File: src/rtl/lc3_pkg.sv
// LC-3 decode shared types: opcodes, execute control word, selector codes.
// Imported by the decode interface, control decoder and decode stage.
package lc3_pkg;

   localparam int DW   = 16;
   localparam int EC_W = 6;
   localparam int WC_W = 2;

   typedef enum logic [3:0] {
      OP_BR   = 4'b0000,
      OP_ADD  = 4'b0001,
      OP_LD   = 4'b0010,
      OP_ST   = 4'b0011,
      OP_JSR  = 4'b0100,
      OP_AND  = 4'b0101,
      OP_LDR  = 4'b0110,
      OP_STR  = 4'b0111,
      OP_RTI  = 4'b1000,
      OP_NOT  = 4'b1001,
      OP_LDI  = 4'b1010,
      OP_STI  = 4'b1011,
      OP_JMP  = 4'b1100,
      OP_RES  = 4'b1101,
      OP_LEA  = 4'b1110,
      OP_TRAP = 4'b1111
   } opcode_e;

   typedef struct packed {
      logic [1:0] alu;
      logic [1:0] pcsel1;
      logic       pcsel2;
      logic       op2;
   } e_control_t;

   localparam logic [1:0] ALU_ADD = 2'b00;
   localparam logic [1:0] ALU_AND = 2'b01;
   localparam logic [1:0] ALU_NOT = 2'b10;

   localparam logic [1:0] PCSEL1_OFF11 = 2'b00;
   localparam logic [1:0] PCSEL1_OFF9  = 2'b01;
   localparam logic [1:0] PCSEL1_OFF6  = 2'b10;
   localparam logic [1:0] PCSEL1_ZERO  = 2'b11;

   localparam logic [WC_W-1:0] WC_ALU = 2'd0;
   localparam logic [WC_W-1:0] WC_MEM = 2'd1;
   localparam logic [WC_W-1:0] WC_PC  = 2'd2;

endpackage

File: src/rtl/lc3_decode_if.sv
// decode_in bus from fetch/controller plus the registered decode outputs.
// master drives fetch-side inputs; slave is the decode stage.
interface lc3_decode_if;
   import lc3_pkg::*;

   logic            en_decode;
   logic [DW-1:0]   instr_dout;
   logic [DW-1:0]   npc_in;
   logic [2:0]      psr;

   logic [DW-1:0]   IR;
   logic [DW-1:0]   npc_out;
   logic [2:0]      psr_out;
   logic [EC_W-1:0] E_Control;
   logic [WC_W-1:0] W_Control;
   logic            Mem_Control;
   logic            illegal_op;
   logic            dec_valid;

   modport master (
      output en_decode, instr_dout, npc_in, psr,
      input  IR, npc_out, psr_out, E_Control, W_Control,
      input  Mem_Control, illegal_op, dec_valid
   );

   modport slave (
      input  en_decode, instr_dout, npc_in, psr,
      output IR, npc_out, psr_out, E_Control, W_Control,
      output Mem_Control, illegal_op, dec_valid
   );

endinterface

File: src/rtl/lc3_decode_ctrl.sv
// Combinational opcode decoder producing execute/writeback/memory controls.
// Any opcode the datapath cannot run yields zero controls and illegal=1.
module lc3_decode_ctrl
   import lc3_pkg::*;
(
   input  opcode_e         op,
   input  logic            instr5,
   output e_control_t      e_ctrl,
   output logic [WC_W-1:0] w_ctrl,
   output logic            mem_ctrl,
   output logic            illegal
);

   always_comb begin
      e_ctrl   = '0;
      w_ctrl   = WC_ALU;
      mem_ctrl = 1'b0;
      illegal  = 1'b0;
      case (op)
         OP_ADD: begin
            e_ctrl.alu = ALU_ADD;
            e_ctrl.op2 = ~instr5;
         end
         OP_AND: begin
            e_ctrl.alu = ALU_AND;
            e_ctrl.op2 = ~instr5;
         end
         OP_NOT: e_ctrl.alu = ALU_NOT;
         OP_BR: begin
            e_ctrl.pcsel1 = PCSEL1_OFF9;
            e_ctrl.pcsel2 = 1'b1;
         end
         OP_JMP: e_ctrl.pcsel1 = PCSEL1_ZERO;
         OP_LD, OP_LDI: begin
            e_ctrl.pcsel1 = PCSEL1_OFF9;
            e_ctrl.pcsel2 = 1'b1;
            w_ctrl        = WC_MEM;
            mem_ctrl      = (op == OP_LDI);
         end
         OP_LDR: begin
            e_ctrl.pcsel1 = PCSEL1_OFF6;
            w_ctrl        = WC_MEM;
         end
         OP_ST, OP_STI: begin
            e_ctrl.pcsel1 = PCSEL1_OFF9;
            e_ctrl.pcsel2 = 1'b1;
            mem_ctrl      = (op == OP_STI);
         end
         OP_STR: e_ctrl.pcsel1 = PCSEL1_OFF6;
         OP_LEA: begin
            e_ctrl.pcsel1 = PCSEL1_OFF9;
            e_ctrl.pcsel2 = 1'b1;
            w_ctrl        = WC_PC;
         end
         default: illegal = 1'b1;
      endcase
   end

endmodule

File: src/rtl/lc3_decode.sv
// LC-3 decode stage: captures instruction/NPC/PSR on en_decode and
// registers the derived control words; dec_valid marks each capture.
module lc3_decode
   import lc3_pkg::*;
(
   input  logic         clock,
   input  logic         reset,
   lc3_decode_if.slave  dec_if
);

   logic [DW-1:0]   ir_q, ir_d;
   logic [DW-1:0]   npc_q, npc_d;
   logic [2:0]      psr_q, psr_d;
   e_control_t      e_q, e_d;
   logic [WC_W-1:0] w_q, w_d;
   logic            mem_q, mem_d;
   logic            ill_q, ill_d;
   logic            valid_q, valid_d;

   e_control_t      e_c;
   logic [WC_W-1:0] w_c;
   logic            mem_c;
   logic            ill_c;

   lc3_decode_ctrl u_ctrl (
      .op       (opcode_e'(dec_if.instr_dout[15:12])),
      .instr5   (dec_if.instr_dout[5]),
      .e_ctrl   (e_c),
      .w_ctrl   (w_c),
      .mem_ctrl (mem_c),
      .illegal  (ill_c)
   );

   always_comb begin
      ir_d    = ir_q;
      npc_d   = npc_q;
      psr_d   = psr_q;
      e_d     = e_q;
      w_d     = w_q;
      mem_d   = mem_q;
      ill_d   = ill_q;
      valid_d = dec_if.en_decode;
      if (dec_if.en_decode) begin
         ir_d  = dec_if.instr_dout;
         npc_d = dec_if.npc_in;
         psr_d = dec_if.psr;
         e_d   = e_c;
         w_d   = w_c;
         mem_d = mem_c;
         ill_d = ill_c;
      end
   end

   always_ff @(posedge clock) begin
      if (reset) begin
         ir_q    <= '0;
         npc_q   <= '0;
         psr_q   <= '0;
         e_q     <= '0;
         w_q     <= '0;
         mem_q   <= 1'b0;
         ill_q   <= 1'b0;
         valid_q <= 1'b0;
      end else begin
         ir_q    <= ir_d;
         npc_q   <= npc_d;
         psr_q   <= psr_d;
         e_q     <= e_d;
         w_q     <= w_d;
         mem_q   <= mem_d;
         ill_q   <= ill_d;
         valid_q <= valid_d;
      end
   end

   assign dec_if.IR          = ir_q;
   assign dec_if.npc_out     = npc_q;
   assign dec_if.psr_out     = psr_q;
   assign dec_if.E_Control   = e_q;
   assign dec_if.W_Control   = w_q;
   assign dec_if.Mem_Control = mem_q;
   assign dec_if.illegal_op  = ill_q;
   assign dec_if.dec_valid   = valid_q;

endmodule

File: src/flat_wrapper.sv
// flat-port wrapper written by rule: the top's interface ports become plain ports
module lc3_decode_flat import lc3_pkg::*;
  (clock, reset, dec_if_en_decode, dec_if_instr_dout, dec_if_npc_in, dec_if_psr, dec_if_IR, dec_if_npc_out, dec_if_psr_out, dec_if_E_Control, dec_if_W_Control, dec_if_Mem_Control, dec_if_illegal_op, dec_if_dec_valid);
  lc3_decode_if dec_if_i ();
  input  logic clock;
  input  logic reset;
  input wire logic [$bits(dec_if_i.en_decode)-1:0] dec_if_en_decode;
  input wire logic [$bits(dec_if_i.instr_dout)-1:0] dec_if_instr_dout;
  input wire logic [$bits(dec_if_i.npc_in)-1:0] dec_if_npc_in;
  input wire logic [$bits(dec_if_i.psr)-1:0] dec_if_psr;
  output wire logic [$bits(dec_if_i.IR)-1:0] dec_if_IR;
  output wire logic [$bits(dec_if_i.npc_out)-1:0] dec_if_npc_out;
  output wire logic [$bits(dec_if_i.psr_out)-1:0] dec_if_psr_out;
  output wire logic [$bits(dec_if_i.E_Control)-1:0] dec_if_E_Control;
  output wire logic [$bits(dec_if_i.W_Control)-1:0] dec_if_W_Control;
  output wire logic [$bits(dec_if_i.Mem_Control)-1:0] dec_if_Mem_Control;
  output wire logic [$bits(dec_if_i.illegal_op)-1:0] dec_if_illegal_op;
  output wire logic [$bits(dec_if_i.dec_valid)-1:0] dec_if_dec_valid;
  assign dec_if_i.en_decode = dec_if_en_decode;
  assign dec_if_i.instr_dout = dec_if_instr_dout;
  assign dec_if_i.npc_in = dec_if_npc_in;
  assign dec_if_i.psr = dec_if_psr;
  assign dec_if_IR = dec_if_i.IR;
  assign dec_if_npc_out = dec_if_i.npc_out;
  assign dec_if_psr_out = dec_if_i.psr_out;
  assign dec_if_E_Control = dec_if_i.E_Control;
  assign dec_if_W_Control = dec_if_i.W_Control;
  assign dec_if_Mem_Control = dec_if_i.Mem_Control;
  assign dec_if_illegal_op = dec_if_i.illegal_op;
  assign dec_if_dec_valid = dec_if_i.dec_valid;
  lc3_decode u_core (.clock(clock), .reset(reset), .dec_if(dec_if_i));
endmodule
File: config.mk
export PLATFORM = asap7
export DESIGN_NAME = lc3_decode_flat
export DESIGN_NICKNAME = d
export VERILOG_FILES = /design/src/rtl/lc3_pkg.sv /design/src/rtl/lc3_decode_if.sv /design/src/rtl/lc3_decode_ctrl.sv /design/src/rtl/lc3_decode.sv /design/src/flat_wrapper.sv
export SDC_FILE = /design/constraint.sdc
export NUM_CORES = 1
export LEC_CHECK = 0
export ABC_AREA = 1
export BUFFER_PORTS_ARGS = -buffer_cell BUFx2_ASAP7_75t_R
export CAP_MARGIN = 20
export CELL_PAD_IN_SITES_DETAIL_PLACEMENT = 0
export CELL_PAD_IN_SITES_GLOBAL_PLACEMENT = 1
export CORE_MARGIN = 1
export CORE_UTILIZATION = 45
export CORNER = TC
export DETAILED_ROUTE_END_ITERATION = 12
export HOLD_SLACK_MARGIN = 15.0
export PLACE_DENSITY = 0.87
export SYNTH_ARGS = -nofsm -noshare
export SYNTH_HDL_FRONTEND = slang
export SYNTH_HIERARCHICAL = 1
export SYNTH_MINIMUM_KEEP_SIZE = 0
export SYNTH_SLANG_ARGS = --single-unit
File: constraint.sdc
# times in ps, capacitances in fF
create_clock -name clock -period 260 [get_ports clock]
set_input_delay 52 -clock clock [delete_from_list [all_inputs] [get_ports clock]]
set_output_delay 52 -clock clock [all_outputs]
set_load 2 [all_outputs]
==> results of run 1 <==
## power breakdown
| part | switching [uW] | total, uW | leakage, uW | internal, uW |
|---|---|---|---|---|
| clock network | 65.5 | 112 | 0.000853 | 46.4 |
| registers | 3.68 | 225 | 0.0104 | 221 |
| logic | 82.1 | 134 | 0.0252 | 51.8 |
| total | 151 | 471 | 0.0365 | 319 |
## critical path: cells and delay by family, from the launching register on
| kind | cells | cell delay, ps |
|---|---|---|
| flops | 1 | 58 |
| buf+inv | 2 | 40 |
## metrics by stage
step | util (%) | hold slack (ps) | cells
after floorplan | - | 48.1 | 268
after global placement | 52.3 | 67.7 | 407
after detailed placement | 52.3 | 68.2 | 407
after CTS | 55.9 | 17.8 | 447
after global routing | 55.9 | 15.3 | 447
final | 55.9 | 19.4 | 447
## worst paths after layout
path	endpoint	slack [ps]	cells after the start
max reg2reg	u_core/dec_if.IR[1]	148	3
min	u_core/dec_if.IR[12]	19	3
min reg2reg	u_core/dec_if.E_Control[1]	66	3
max	dec_if_IR[1]	55	2
## state kept, by name, indices dropped and copies added (netlist names)
name                       cells
u_core/dec_if.IR              16
u_core/dec_if.psr_out          3
u_core/dec_if.W_Control        2
u_core/dec_if.E_Control        6
u_core/dec_if.dec_valid        1
u_core/dec_if.Mem_Control      1
u_core/dec_if.npc_out         16
u_core/dec_if.illegal_op       1
## final cells by class
type / count / area share [%]
clock buffers: 8 / 1.59
inverters: 54 / 6.09
multi-input cells: 155 / 42.1
flip-flops and latches: 46 / 28.1
well taps: 68 / 4.16
repair buffers: 116 / 17.9
## metal layers
layer	global-route usage, %	vias up	part of all wire, %
M1	-	1014	-
M2	11.8	1167	37
M3	12.3	98	47
M4	2.92	49	9.6
M5	2.47	0	6.2
M6	0	0	0
M7	0	-	0
## cells in the final DEF, fill, tap and decap left out, drive strengths merged
master and count:
AOI211 1, AND3 5, NOR2 94, INV 53, OR3 2, NAND2 6, OAI22 1, BUF 124
CKINVDC 1, DFFHQN 46, AND4 1, OAI21 45
## kinds of logic after synthesis
logic type / count (synthesis) / synth area share [%]
AND/OR/NAND/NOR: 108 / 37.1
buffers and inverters: 67 / 14.4
AO/OA/AOI/OAI: 47 / 14.2
flip-flops: 46 / 34.3
## synthesized netlist by cell type
cell and n:
BUFx12f_ASAP7_75t_R 7, NOR2x2_ASAP7_75t_R 82, OAI22x1_ASAP7_75t_R 1, BUFx6f_ASAP7_75t_R 6
NAND2x2_ASAP7_75t_R 4, NOR2x1_ASAP7_75t_R 12, OR3x2_ASAP7_75t_R 1, DFFHQNx1_ASAP7_75t_R 46
INVx3_ASAP7_75t_R 1, INVx1_ASAP7_75t_R 47, INVx2_ASAP7_75t_R 4, AOI211x1_ASAP7_75t_R 1
AND4x2_ASAP7_75t_R 1, NAND2x1_ASAP7_75t_R 2, INVx5_ASAP7_75t_R 1, OR3x1_ASAP7_75t_R 1
OAI21x1_ASAP7_75t_R 45, CKINVDCx16_ASAP7_75t_R 1, AND3x1_ASAP7_75t_R 5
## repair_timing
| action | in CTS | in global routing |
|---|---|---|
| hold endpoints to repair | 32 | 0 |
| setup buffers | 0 | 0 |
| hold buffers | 32 | 0 |
==> impl_metrics.sql, run 1 <==
INSERT INTO impl_metrics (metric_group, metric, value, unit) VALUES
('cells_and_area', 'fin_nets', '416', ''),
('die', 'num_io_pins', '84', ''),
('pwr', 'leakage_dissipation', '0.0365', 'uW'),
('die', 'die-height', '11.3', 'um'),
('cells_and_area', 'final-seq-area', '13.4', 'um^2'),
('die', 'initial_core_util', '45.9', '%'),
('clock_network', 'cts_tree', 'done', ''),
('die', 'floorplan.die_area', '128', 'um^2'),
('timing', 'clock_skew', '0', 'ps'),
('critical_path', 'setup.worst_path.start', 'u_core/dec_if.IR[1]', ''),
('pwr', 'power_density', '9870', 'nW/um^2'),
('timing', 'post-route-worst-setup-slack', '55.0', 'ps'),
('placed_design', 'placed_area', '44.6', 'um^2'),
('critical_path', 'cp_max_fo', '2', ''),
('cells_and_area', 'layout-drive-gt1-share', '57.8', '%'),
('pwr', 'fin_total_pwr', '471', 'uW'),
('worst_hold_path', 'worst_hold_startpoint', 'dec_if_instr_dout[12]', ''),
('global_route', 'gr-total-overflow', '0', ''),
('clock_network', 'clk_path_buf_depth', '2', ''),
('clock_network', 'clk_transition_reported_paths', '41', 'ps'),
('timing', 'final-hold-violation-count', '0', ''),
('timing', 'finalMaxSlewViolations', '0', ''),
('clock_network', 'clock_latency', '54', 'ps'),
('route', 'drt-vias-per-instance', '5.21', ''),
('route', 'drt-pass1-iter-count', '2', ''),
('synth', 'synthesis.yosys.warnings', '34', ''),
('clock_network', 'ctsHtreeMaxLevel', '2', ''),
('route', 'routedWlPerCell', '1.33', 'um'),
('critical_path', 'timing.critical_path.required', '208', 'ps'),
('timing', 'max_fclk', '4880', 'MHz'),
('critical_path', 'crit-reg2reg-launch', 'u_core/dec_if.IR[1]', ''),
('route', 'wl', '594', 'um'),
('route', 'm3RoutedLength', '280', 'um'),
('global_route', 'grt_pass1_wl', '995', 'um'),
('synth', 'synthesis.instances', '268', ''),
('synth', 'synthesis.area_per_instance', '0.146', 'um^2'),
('critical_path', 'crit_path_top_delay_cell', 'DFFHQNx1_ASAP7_75t_R', ''),
('critical_path', 'timing.critical_path.slowest_cell_delay', '58', 'ps'),
('route', 'vias', '2328', ''),
('flow_run', 'max-cap-violations', '0', ''),
('clock_network', 'post_cts_resized', '0', ''),
('worst_hold_path', 'hold_class', 'in2reg', ''),
('global_route', 'vias_in_the_first_global_route', '2456', ''),
('critical_path', 'setup.worst_path.start_class', 'register', ''),
('synth', 'yosys.area.top_type', 'DFFHQNx1_ASAP7_75t_R', ''),
('cells_and_area', 'area_delta_synth_final', '21.9', '%'),
('clock_network', 'clkSinkCount', '46', ''),
('timing', 'finalWorstPathRequiredPeriod', '205', 'ps'),
('run_status', 'outcome', 'finished, final reports clean', ''),
('synth', 'netlist.area_leader.share', '34.3', '%'),
('synth', 'netlist_area', '39.1', 'um^2'),
('die', 'coreArea', '85.3', 'um^2'),
('timing', 'totalNegativeSetupSlack', '0', 'ps'),
('timing', 'worst_pin_slew', '130', 'ps'),
('die', 'chipWidth', '11.3', 'um'),
('synth', 'yosys-top-cells-area', 'DFFHQNx1_ASAP7_75t_R, NOR2x2_ASAP7_75t_R, OAI21x1_ASAP7_75t_R, INVx1_ASAP7_75t_R, BUFx12f_ASAP7_75t_R', ''),
('synth', 'synth.distinct_cells', '19', ''),
('placed_design', 'number_of_input_and_output_port_buffers_inserted', '83', ''),
('cells_and_area', 'multiInputGateArea', '20.1', 'um^2'),
('die', 'std_cell_rows', '34', ''),
('cells_and_area', 'antenna_cells', '0', ''),
('route', 'route.antenna.remaining_nets', '0', ''),
('cells_and_area', 'stdcell_area', '47.7', 'um^2'),
('timing', 'setup_violations', '0', ''),
('timing', 'timing.slew.headroom', '59.3', '%'),
('pwr', 'ir_worst_vdd', '2.52', 'mV'),
('route', 'drc', '0', ''),
('timing', 'rsz0062_at_grt', 'no', ''),
('critical_path', 'cp_cell_sequence', 'INVx1 -> BUFx2', ''),
('cells_and_area', 'nFillCells', '445', ''),
('critical_path', 'crit_path_end_kind', 'output port', '');
Power figures use the tool's default switching activity.
==> run 2: changes to the inputs <==
--- a/config.mk
+++ b/config.mk
@@ -5,17 +5,17 @@
 export SDC_FILE = /design/constraint.sdc
 export NUM_CORES = 1
 export LEC_CHECK = 0
-export ABC_AREA = 1
+export ABC_AREA = 0
 export BUFFER_PORTS_ARGS = -buffer_cell BUFx2_ASAP7_75t_R
 export CAP_MARGIN = 20
 export CELL_PAD_IN_SITES_DETAIL_PLACEMENT = 0
 export CELL_PAD_IN_SITES_GLOBAL_PLACEMENT = 1
 export CORE_MARGIN = 1
-export CORE_UTILIZATION = 45
+export CORE_UTILIZATION = 39
 export CORNER = TC
 export DETAILED_ROUTE_END_ITERATION = 12
 export HOLD_SLACK_MARGIN = 15.0
-export PLACE_DENSITY = 0.87
+export PLACE_DENSITY = 0.82
 export SYNTH_ARGS = -nofsm -noshare
 export SYNTH_HDL_FRONTEND = slang
 export SYNTH_HIERARCHICAL = 1
==> constraint.sdc (replaced) <==
# times in ps, capacitances in fF
create_clock -name clock -period 200 [get_ports clock]
set_input_delay 40 -clock clock [delete_from_list [all_inputs] [get_ports clock]]
set_output_delay 40 -clock clock [all_outputs]
set_load 2 [all_outputs]
==> run 2 against run 1 <==
Compared with the run above: combinational power down 13%; cell count decreased by 1.8%; sequential cell count unchanged; setup slack got worse by 48 ps; non-clock buffer count is 1 lower; first-iteration DRC count shrank 33%; utilization down 4.2 points; hold slack worse by 0.24 ps; critical path depth did not move; critical path type unchanged; highest routed layer unchanged.
==> impl_metrics.sql, run 2 <==
INSERT INTO impl_metrics (metric_group, metric, value, unit) VALUES
('cells_and_area', 'finish.utilization', '51.7', '%'),
('timing', 'final-hold-violation-count', '0', ''),
('synth', 'synthesis.yosys.warnings', '34', ''),
('synth', 'synthesis.instances', '267', ''),
('timing', 'finalWorstPathRequiredPeriod', '193', 'ps'),
('run_status', 'outcome', 'finished, final reports clean', ''),
('timing', 'setup_violations', '0', ''),
('timing', 'timing.slew.headroom', '79.8', '%'),
('synth', 'yosys-top-cells-area', 'DFFHQNx1_ASAP7_75t_R, OA21x2_ASAP7_75t_R, NOR2x1_ASAP7_75t_R, AND2x2_ASAP7_75t_R, INVx1_ASAP7_75t_R', ''),
('global_route', 'grtUsageTotal', '5.57', '%'),
('die', 'num_io_pins', '84', ''),
('cells_and_area', 'stdcell_area', '42.3', 'um^2'),
('placed_design', 'place.gp.congestion', '0.509', ''),
('flow_run', 'max-cap-violations', '0', ''),
('pwr', 'power.switching', '140', 'uW'),
('die', 'coreArea', '81.8', 'um^2'),
('route', 'drt-vias-per-instance', '5.00', ''),
('cells_and_area', 'mostFrequentLayoutCells', 'BUFx2_ASAP7_75t_R, INVx1_ASAP7_75t_R, NOR2x1_ASAP7_75t_R, OA21x2_ASAP7_75t_R, DFFHQNx1_ASAP7_75t_R', ''),
('global_route', 'grt_max_degree', '36', ''),
('synth', 'syn_nets', '305', ''),
('critical_path', 'dominant_delay_contributor_by_cell_family_on_the_critical_path', 'flip-flops', ''),
('synth', 'netlist.area_leader.share', '40.1', '%'),
('synth', 'netlist_area', '33.4', 'um^2'),
('synth', 'yosys.area.top_type', 'DFFHQNx1_ASAP7_75t_R', ''),
('pwr', 'ir_worst_vdd', '3.56', 'mV'),
('critical_path', 'worst-endpoint-arrival', '153', 'ps'),
('synth', 'most_frequently_used_flop_master_after_synthesis', 'DFFHQNx1_ASAP7_75t_R', ''),
('synth', 'ys_seq_area_share', '40.1', '%'),
('clock_network', 'clkSinkCount', '46', ''),
('clock_network', 'cts_tree', 'done', ''),
('worst_hold_path', 'hold_class', 'in2reg', ''),
('pwr', 'leakage_dissipation', '0.0404', 'uW'),
('global_route', 'grt_pass1_wl', '908', 'um'),
('pwr', 'power_density', '12400', 'nW/um^2'),
('pwr', 'p_int', '385', 'uW'),
('route', 'initialDrtViolationCount', '26', ''),
('die', 'floorplan.die_area', '127', 'um^2'),
('critical_path', 'cp_cell_sequence', 'INVx1 -> BUFx2', ''),
('route', 'drc', '0', ''),
('cells_and_area', 'layout.cells.most_common', 'BUFx2_ASAP7_75t_R', ''),
('pwr', 'p_seq_share', '55.8', '%'),
('route', 'vias', '2195', ''),
('timing', 'timing.final.crit_share', '96.3', '%'),
('critical_path', 'crit_path_end_kind', 'output port', ''),
('critical_path', 'setup.worst_path.class', 'reg2out', ''),
('clock_network', 'clk_path_buf_depth', '2', ''),
('synth', 'synthesis.area_per_instance', '0.125', 'um^2'),
('pwr', 'power.switching_fraction', '26.7', '%'),
('placed_design', 'detailedPlacementHpwl', '434', 'um'),
('cells_and_area', 'fin_nets', '411', ''),
('synth', 'yosys_register_bits', '46', ''),
('synth', 'yosys.cell_count.top_type', 'INVx1_ASAP7_75t_R', ''),
('timing', 'worst_pin_slew', '64.8', 'ps'),
('critical_path', 'setup.worst_path.start_class', 'register', ''),
('global_route', 'vias_in_the_first_global_route', '2159', ''),
('clock_network', 'clock_tree.root_cell', 'BUFx2_ASAP7_75t_R', ''),
('timing', 'finalMaxSlewViolations', '0', ''),
('clock_network', 'clk_transition_reported_paths', '39', 'ps'),
('cells_and_area', 'layout-drive-gt1-share', '59.8', '%'),
('clock_network', 'clock_latency', '54', 'ps'),
('cells_and_area', 'antenna_cells', '0', ''),
('critical_path', 'crit_path_top_delay_cell', 'DFFHQNx1_ASAP7_75t_R', ''),
('synth', 'fraction_of_synthesis_flops_using_an_asynchronous_set_or_reset_pin', '0', '%'),
('timing', 'max_fclk', '5190', 'MHz'),
('die', 'chipWidth', '11.3', 'um'),
('synth', 'synth.distinct_cells', '20', ''),
('die', 'die-height', '11.3', 'um'),
('cells_and_area', 'nFillCells', '484', ''),
('route', 'drt-pass1-iter-count', '2', ''),
('placed_design', 'number_of_input_and_output_port_buffers_inserted', '83', ''),
('timing', 'clock_skew', '0', 'ps'),
('pwr', 'power.combinational.fraction', '22.3', '%'),
('global_route', 'gr-total-overflow', '0', ''),
('critical_path', 'cp_max_fo', '2', ''),
('cells_and_area', 'area_delta_synth_final', '26.6', '%'),
('synth', 'post_synth_most_frequent_cells', 'INVx1_ASAP7_75t_R, DFFHQNx1_ASAP7_75t_R, NOR2x1_ASAP7_75t_R, OA21x2_ASAP7_75t_R, AND2x2_ASAP7_75t_R', ''),
('critical_path', 'timing.critical_path.required', '160', 'ps'),
('route', 'wl', '570', 'um'),
('pwr', 'clock_power_share', '21.9', '%'),
('pwr', 'fin_total_pwr', '526', 'uW'),
('die', 'initial_core_util', '40.9', '%'),
('clock_network', 'cts-buffers-inserted', '5', ''),
('critical_path', 'worstPathBufferInverterCount', '2', ''),
('die', 'std_cell_rows', '33', ''),
('placed_design', 'placed_area', '39.8', 'um^2'),
('critical_path', 'timing.critical_path.slowest_cell_delay', '64', 'ps'),
('route', 'route.antenna.remaining_nets', '0', ''),
('clock_network', 'ctsHtreeMaxLevel', '2', ''),
('route', 'routedWlPerCell', '1.30', 'um');
## run 2: metrics by stage
step / setup WS (ps) / hold WS (ps) / TNS, ps / instances
after floorplan: 38.5 / 56.7 / 0 / 267
after global placement: 13.0 / 71.7 / 0 / 408
after detailed placement: 11.4 / 71.6 / 0 / 408
after CTS: 4.11 / 15.8 / 0 / 416
after global routing: -0.150 / 15.0 / -0.150 / 439
final: 7.44 / 19.2 / 0 / 439
## run 2: power by group through the flow
stage	combinational, uW	sequential, uW	clock [uW]
floorplan	83.5	305	0
global placement	108	306	0
detailed placement	108	306	0
CTS	109	294	119
global route	124	294	126
finish	117	293	115
## run 2: cells by family after synthesis
group                  synth area share [%]
buffers and inverters                  14.6
AND/OR/NAND/NOR                        29.3
AO/OA/AOI/OAI                          15.5
XOR/XNOR                              0.523
flip-flops                             40.1
## run 2: repair_timing
| action | in CTS | in global routing |
|---|---|---|
| gates resized for setup | 0 | 6 |
| endpoints found under the hold margin | 5 | 11 |
| hold buffers | 1 | 11 |
| endpoints found under the setup margin | 0 | 17 |
| setup buffers | 0 | 12 |
## run 2: layout make-up
class	count	area [um^2]	area share, %
Clock buffer	7	0.510	1.21
Multi-Input combinational cell	153	15.1	35.8
Sequential cell	46	13.4	31.7
Inverter	52	2.36	5.58
Timing Repair Buffer	115	8.95	21.2
Tap cell	66	1.92	4.55
## run 2: final timing paths
path	start	endpoint	slack, ps	cells past startpoint
hold reg to reg	u_core/dec_if.IR[4]	u_core/dec_if.IR[4]	70	2
hold / removal	dec_if_npc_in[1]	u_core/dec_if.npc_out[1]	19	3
setup / recovery	u_core/dec_if.IR[12]	dec_if_IR[12]	7	2
setup reg to reg	u_core/dec_if.IR[14]	u_core/dec_if.IR[14]	74	3
## run 2: worst min-delay path, stage by stage
cell	delay (ps)
BUFx2_ASAP7_75t_R	15
AND2x2_ASAP7_75t_R	17
OA21x2_ASAP7_75t_R	22
## run 2: routing by layer
| metal | track usage (%) | routed length (um) |
|---|---|---|
| M2 | 11.7 | 234 |
| M6 | 0 | 0 |
| M4 | 2.55 | 48 |
| M5 | 3.08 | 43 |
| M3 | 10.1 | 244 |
| M7 | 0 | 0 |
==> run 3: changes to the inputs <==
--- a/config.mk
+++ b/config.mk
@@ -13,8 +13,9 @@
 export CORE_MARGIN = 1
 export CORE_UTILIZATION = 39
 export CORNER = TC
+export CTS_BUF_LIST = BUFx16f_ASAP7_75t_R
 export DETAILED_ROUTE_END_ITERATION = 12
-export HOLD_SLACK_MARGIN = 15.0
+export HOLD_SLACK_MARGIN = 5.0
 export PLACE_DENSITY = 0.82
 export SYNTH_ARGS = -nofsm -noshare
 export SYNTH_HDL_FRONTEND = slang
==> run 3 against run 2 <==
Compared with the run above: setup slack gained 20 ps; utilization down 1.0 points; sequential share of layout area grew 0.64 points; register-to-register slack improved by 22 ps; sequential cell count did not move; clock power is 140% higher; fmax is 12% higher; design area fell by 2.0%; die area stayed put; non-clock buffer count fell by 24; clock skew did not move.
==> impl_metrics.sql, run 3 (synthesis gave the netlist of run 2 again) <==
INSERT INTO impl_metrics (metric_group, metric, value, unit) VALUES
('run_status', 'outcome', 'finished, final reports clean', ''),
('timing', 'setup_violations', '0', ''),
('timing', 'clock_skew', '0', 'ps'),
('placed_design', 'place.gp.congestion', '0.509', ''),
('route', 'drt-vias-per-instance', '5.06', ''),
('timing', 'finalMaxSlewViolations', '0', ''),
('pwr', 'power.switching_fraction', '23.1', '%'),
('global_route', 'gr-total-overflow', '0', ''),
('pwr', 'clock_power_share', '40.2', '%'),
('route', 'route.antenna.remaining_nets', '0', ''),
('clock_network', 'clock_tree.root_cell', 'BUFx16f_ASAP7_75t_R', ''),
('pwr', 'leakage_dissipation', '0.0394', 'uW'),
('route', 'initialDrtViolationCount', '41', ''),
('critical_path', 'timing.critical_path.required', '160', 'ps'),
('route', 'drc', '0', ''),
('clock_network', 'clk_transition_reported_paths', '12', 'ps'),
('global_route', 'grt_pass1_wl', '908', 'um'),
('critical_path', 'crit_path_end_kind', 'output port', ''),
('die', 'chipWidth', '11.3', 'um'),
('critical_path', 'setup.worst_path.start_class', 'register', ''),
('cells_and_area', 'layout.cells.most_common', 'BUFx2_ASAP7_75t_R', ''),
('route', 'routedWlPerCell', '1.34', 'um'),
('timing', 'totalNegativeSetupSlack', '0', 'ps'),
('cells_and_area', 'antenna_cells', '0', ''),
('cells_and_area', 'fin_cells', '415', ''),
('timing', 'rsz0062_at_grt', 'no', ''),
('clock_network', 'clk_path_buf_depth', '2', ''),
('worst_hold_path', 'hold_class', 'in2reg', ''),
('global_route', 'grtUsageTotal', '5.57', '%'),
('pwr', 'p_seq_share', '44.1', '%'),
('timing', 'max_fclk', '5800', 'MHz'),
('cells_and_area', 'layout-drive-gt1-share', '56.4', '%'),
('critical_path', 'cp_max_fo', '2', ''),
('global_route', 'vias_in_the_first_global_route', '2173', ''),
('pwr', 'ir_worst_vdd', '4.49', 'mV'),
('route', 'wl', '557', 'um'),
('clock_network', 'clkSinkCount', '46', ''),
('clock_network', 'cts_hold_repair.buffers', '0', ''),
('critical_path', 'worst-endpoint-arrival', '132', 'ps'),
('placed_design', 'detailedPlacementHpwl', '434', 'um'),
('clock_network', 'cts_tree', 'done', ''),
('global_route', 'grt_max_degree', '36', ''),
('pwr', 'power.combinational.fraction', '15.8', '%'),
('clock_network', 'ctsHtreeMaxLevel', '2', ''),
('die', 'coreArea', '81.8', 'um^2'),
('cells_and_area', 'mostFrequentLayoutCells', 'BUFx2_ASAP7_75t_R, INVx1_ASAP7_75t_R, NOR2x1_ASAP7_75t_R, OA21x2_ASAP7_75t_R, DFFHQNx1_ASAP7_75t_R', ''),
('die', 'floorplan.die_area', '127', 'um^2'),
('pwr', 'power_density', '16400', 'nW/um^2'),
('pwr', 'p_int', '522', 'uW'),
('placed_design', 'number_of_input_and_output_port_buffers_inserted', '83', ''),
('die', 'std_cell_rows', '33', ''),
('clock_network', 'post_cts_resized', '0', ''),
('die', 'die-height', '11.3', 'um'),
('route', 'vias', '2098', ''),
('clock_network', 'cts_setup_buffers', '0', ''),
('cells_and_area', 'nFillCells', '479', ''),
('timing', 'final-hold-violation-count', '0', ''),
('die', 'num_io_pins', '84', ''),
('clock_network', 'clock_latency', '41', 'ps'),
('route', 'drt-pass1-iter-count', '2', ''),
('pwr', 'power.switching', '157', 'uW'),
('die', 'initial_core_util', '40.9', '%'),
('timing', 'finalWorstPathRequiredPeriod', '172', 'ps'),
('clock_network', 'cts-buffers-inserted', '5', ''),
('timing', 'timing.slew.headroom', '79.9', '%'),
('cells_and_area', 'fin_nets', '387', ''),
('timing', 'timing.final.crit_share', '86.2', '%'),
('cells_and_area', 'area_delta_synth_final', '24.1', '%'),
('placed_design', 'numPlacedInstances', '408', ''),
('timing', 'worst_pin_slew', '64.4', 'ps'),
('flow_run', 'max-cap-violations', '0', ''),
('critical_path', 'setup.worst_path.class', 'reg2out', '');
## run 3: worst max-delay path, cell delays in order (launching register included)
cell and delay, ps:
DFFHQNx1_ASAP7_75t_R 56, INVx1_ASAP7_75t_R 13, BUFx2_ASAP7_75t_R 22
## run 3: final timing paths
path	from	end	slack, ps	depth (start not counted)
setup reg to reg	u_core/dec_if.IR[14]	u_core/dec_if.IR[14]	96	2
hold / removal	reset	u_core/dec_if.npc_out[7]	37	3
setup / recovery	u_core/dec_if.IR[14]	dec_if_IR[14]	28	2
hold reg to reg	u_core/dec_if.npc_out[4]	u_core/dec_if.npc_out[4]	72	2
## run 3: power by group through the flow
stage               Clock, uW  Combinational (uW)  Sequential, uW
floorplan                   0                83.5             305
global placement            0                 108             306
detailed placement          0                 108             306
CTS                       278                 109             300
global route              285                 113             300
finish                    273                 107             299
## run 3: per-stage QoR
| stage | cell area (um^2) | utilization [%] | setup slack, ps | power, uW | hold WS (ps) |
|---|---|---|---|---|---|
| floorplan | 33.4 | - | 38.5 | 388 | 56.7 |
| global placement | 39.8 | 48.6 | 13.0 | 414 | 71.7 |
| CTS | 41.5 | 50.7 | 26.5 | 686 | 37.8 |
| global route | 41.5 | 50.7 | 22.4 | 699 | 38.8 |
| detailed placement | 39.8 | 48.6 | 11.4 | 414 | 71.6 |
| finish | 41.5 | 50.7 | 27.5 | 679 | 37.0 |
## run 3: cell type report
type                       instances  area, um^2  area share [%]
tap                               66        1.92            4.64
timing repair buffer              91        6.94            16.7
clock buffer                       5        1.60            3.87
sequential                        46        13.4            32.3
clock inverter                     2      0.0875           0.211
inverter                          52        2.36            5.69
multi-input combinational        153        15.1            36.5
## run 3: per-layer routing
metal | vias up | track usage, % | routed length, um
M1 | 957 | - | -
M2 | 992 | 11.7 | 222
M3 | 101 | 10.2 | 235
M4 | 48 | 2.58 | 54
M5 | 0 | 3.08 | 45
M6 | 0 | 0 | 0
M7 | - | 0 | 0
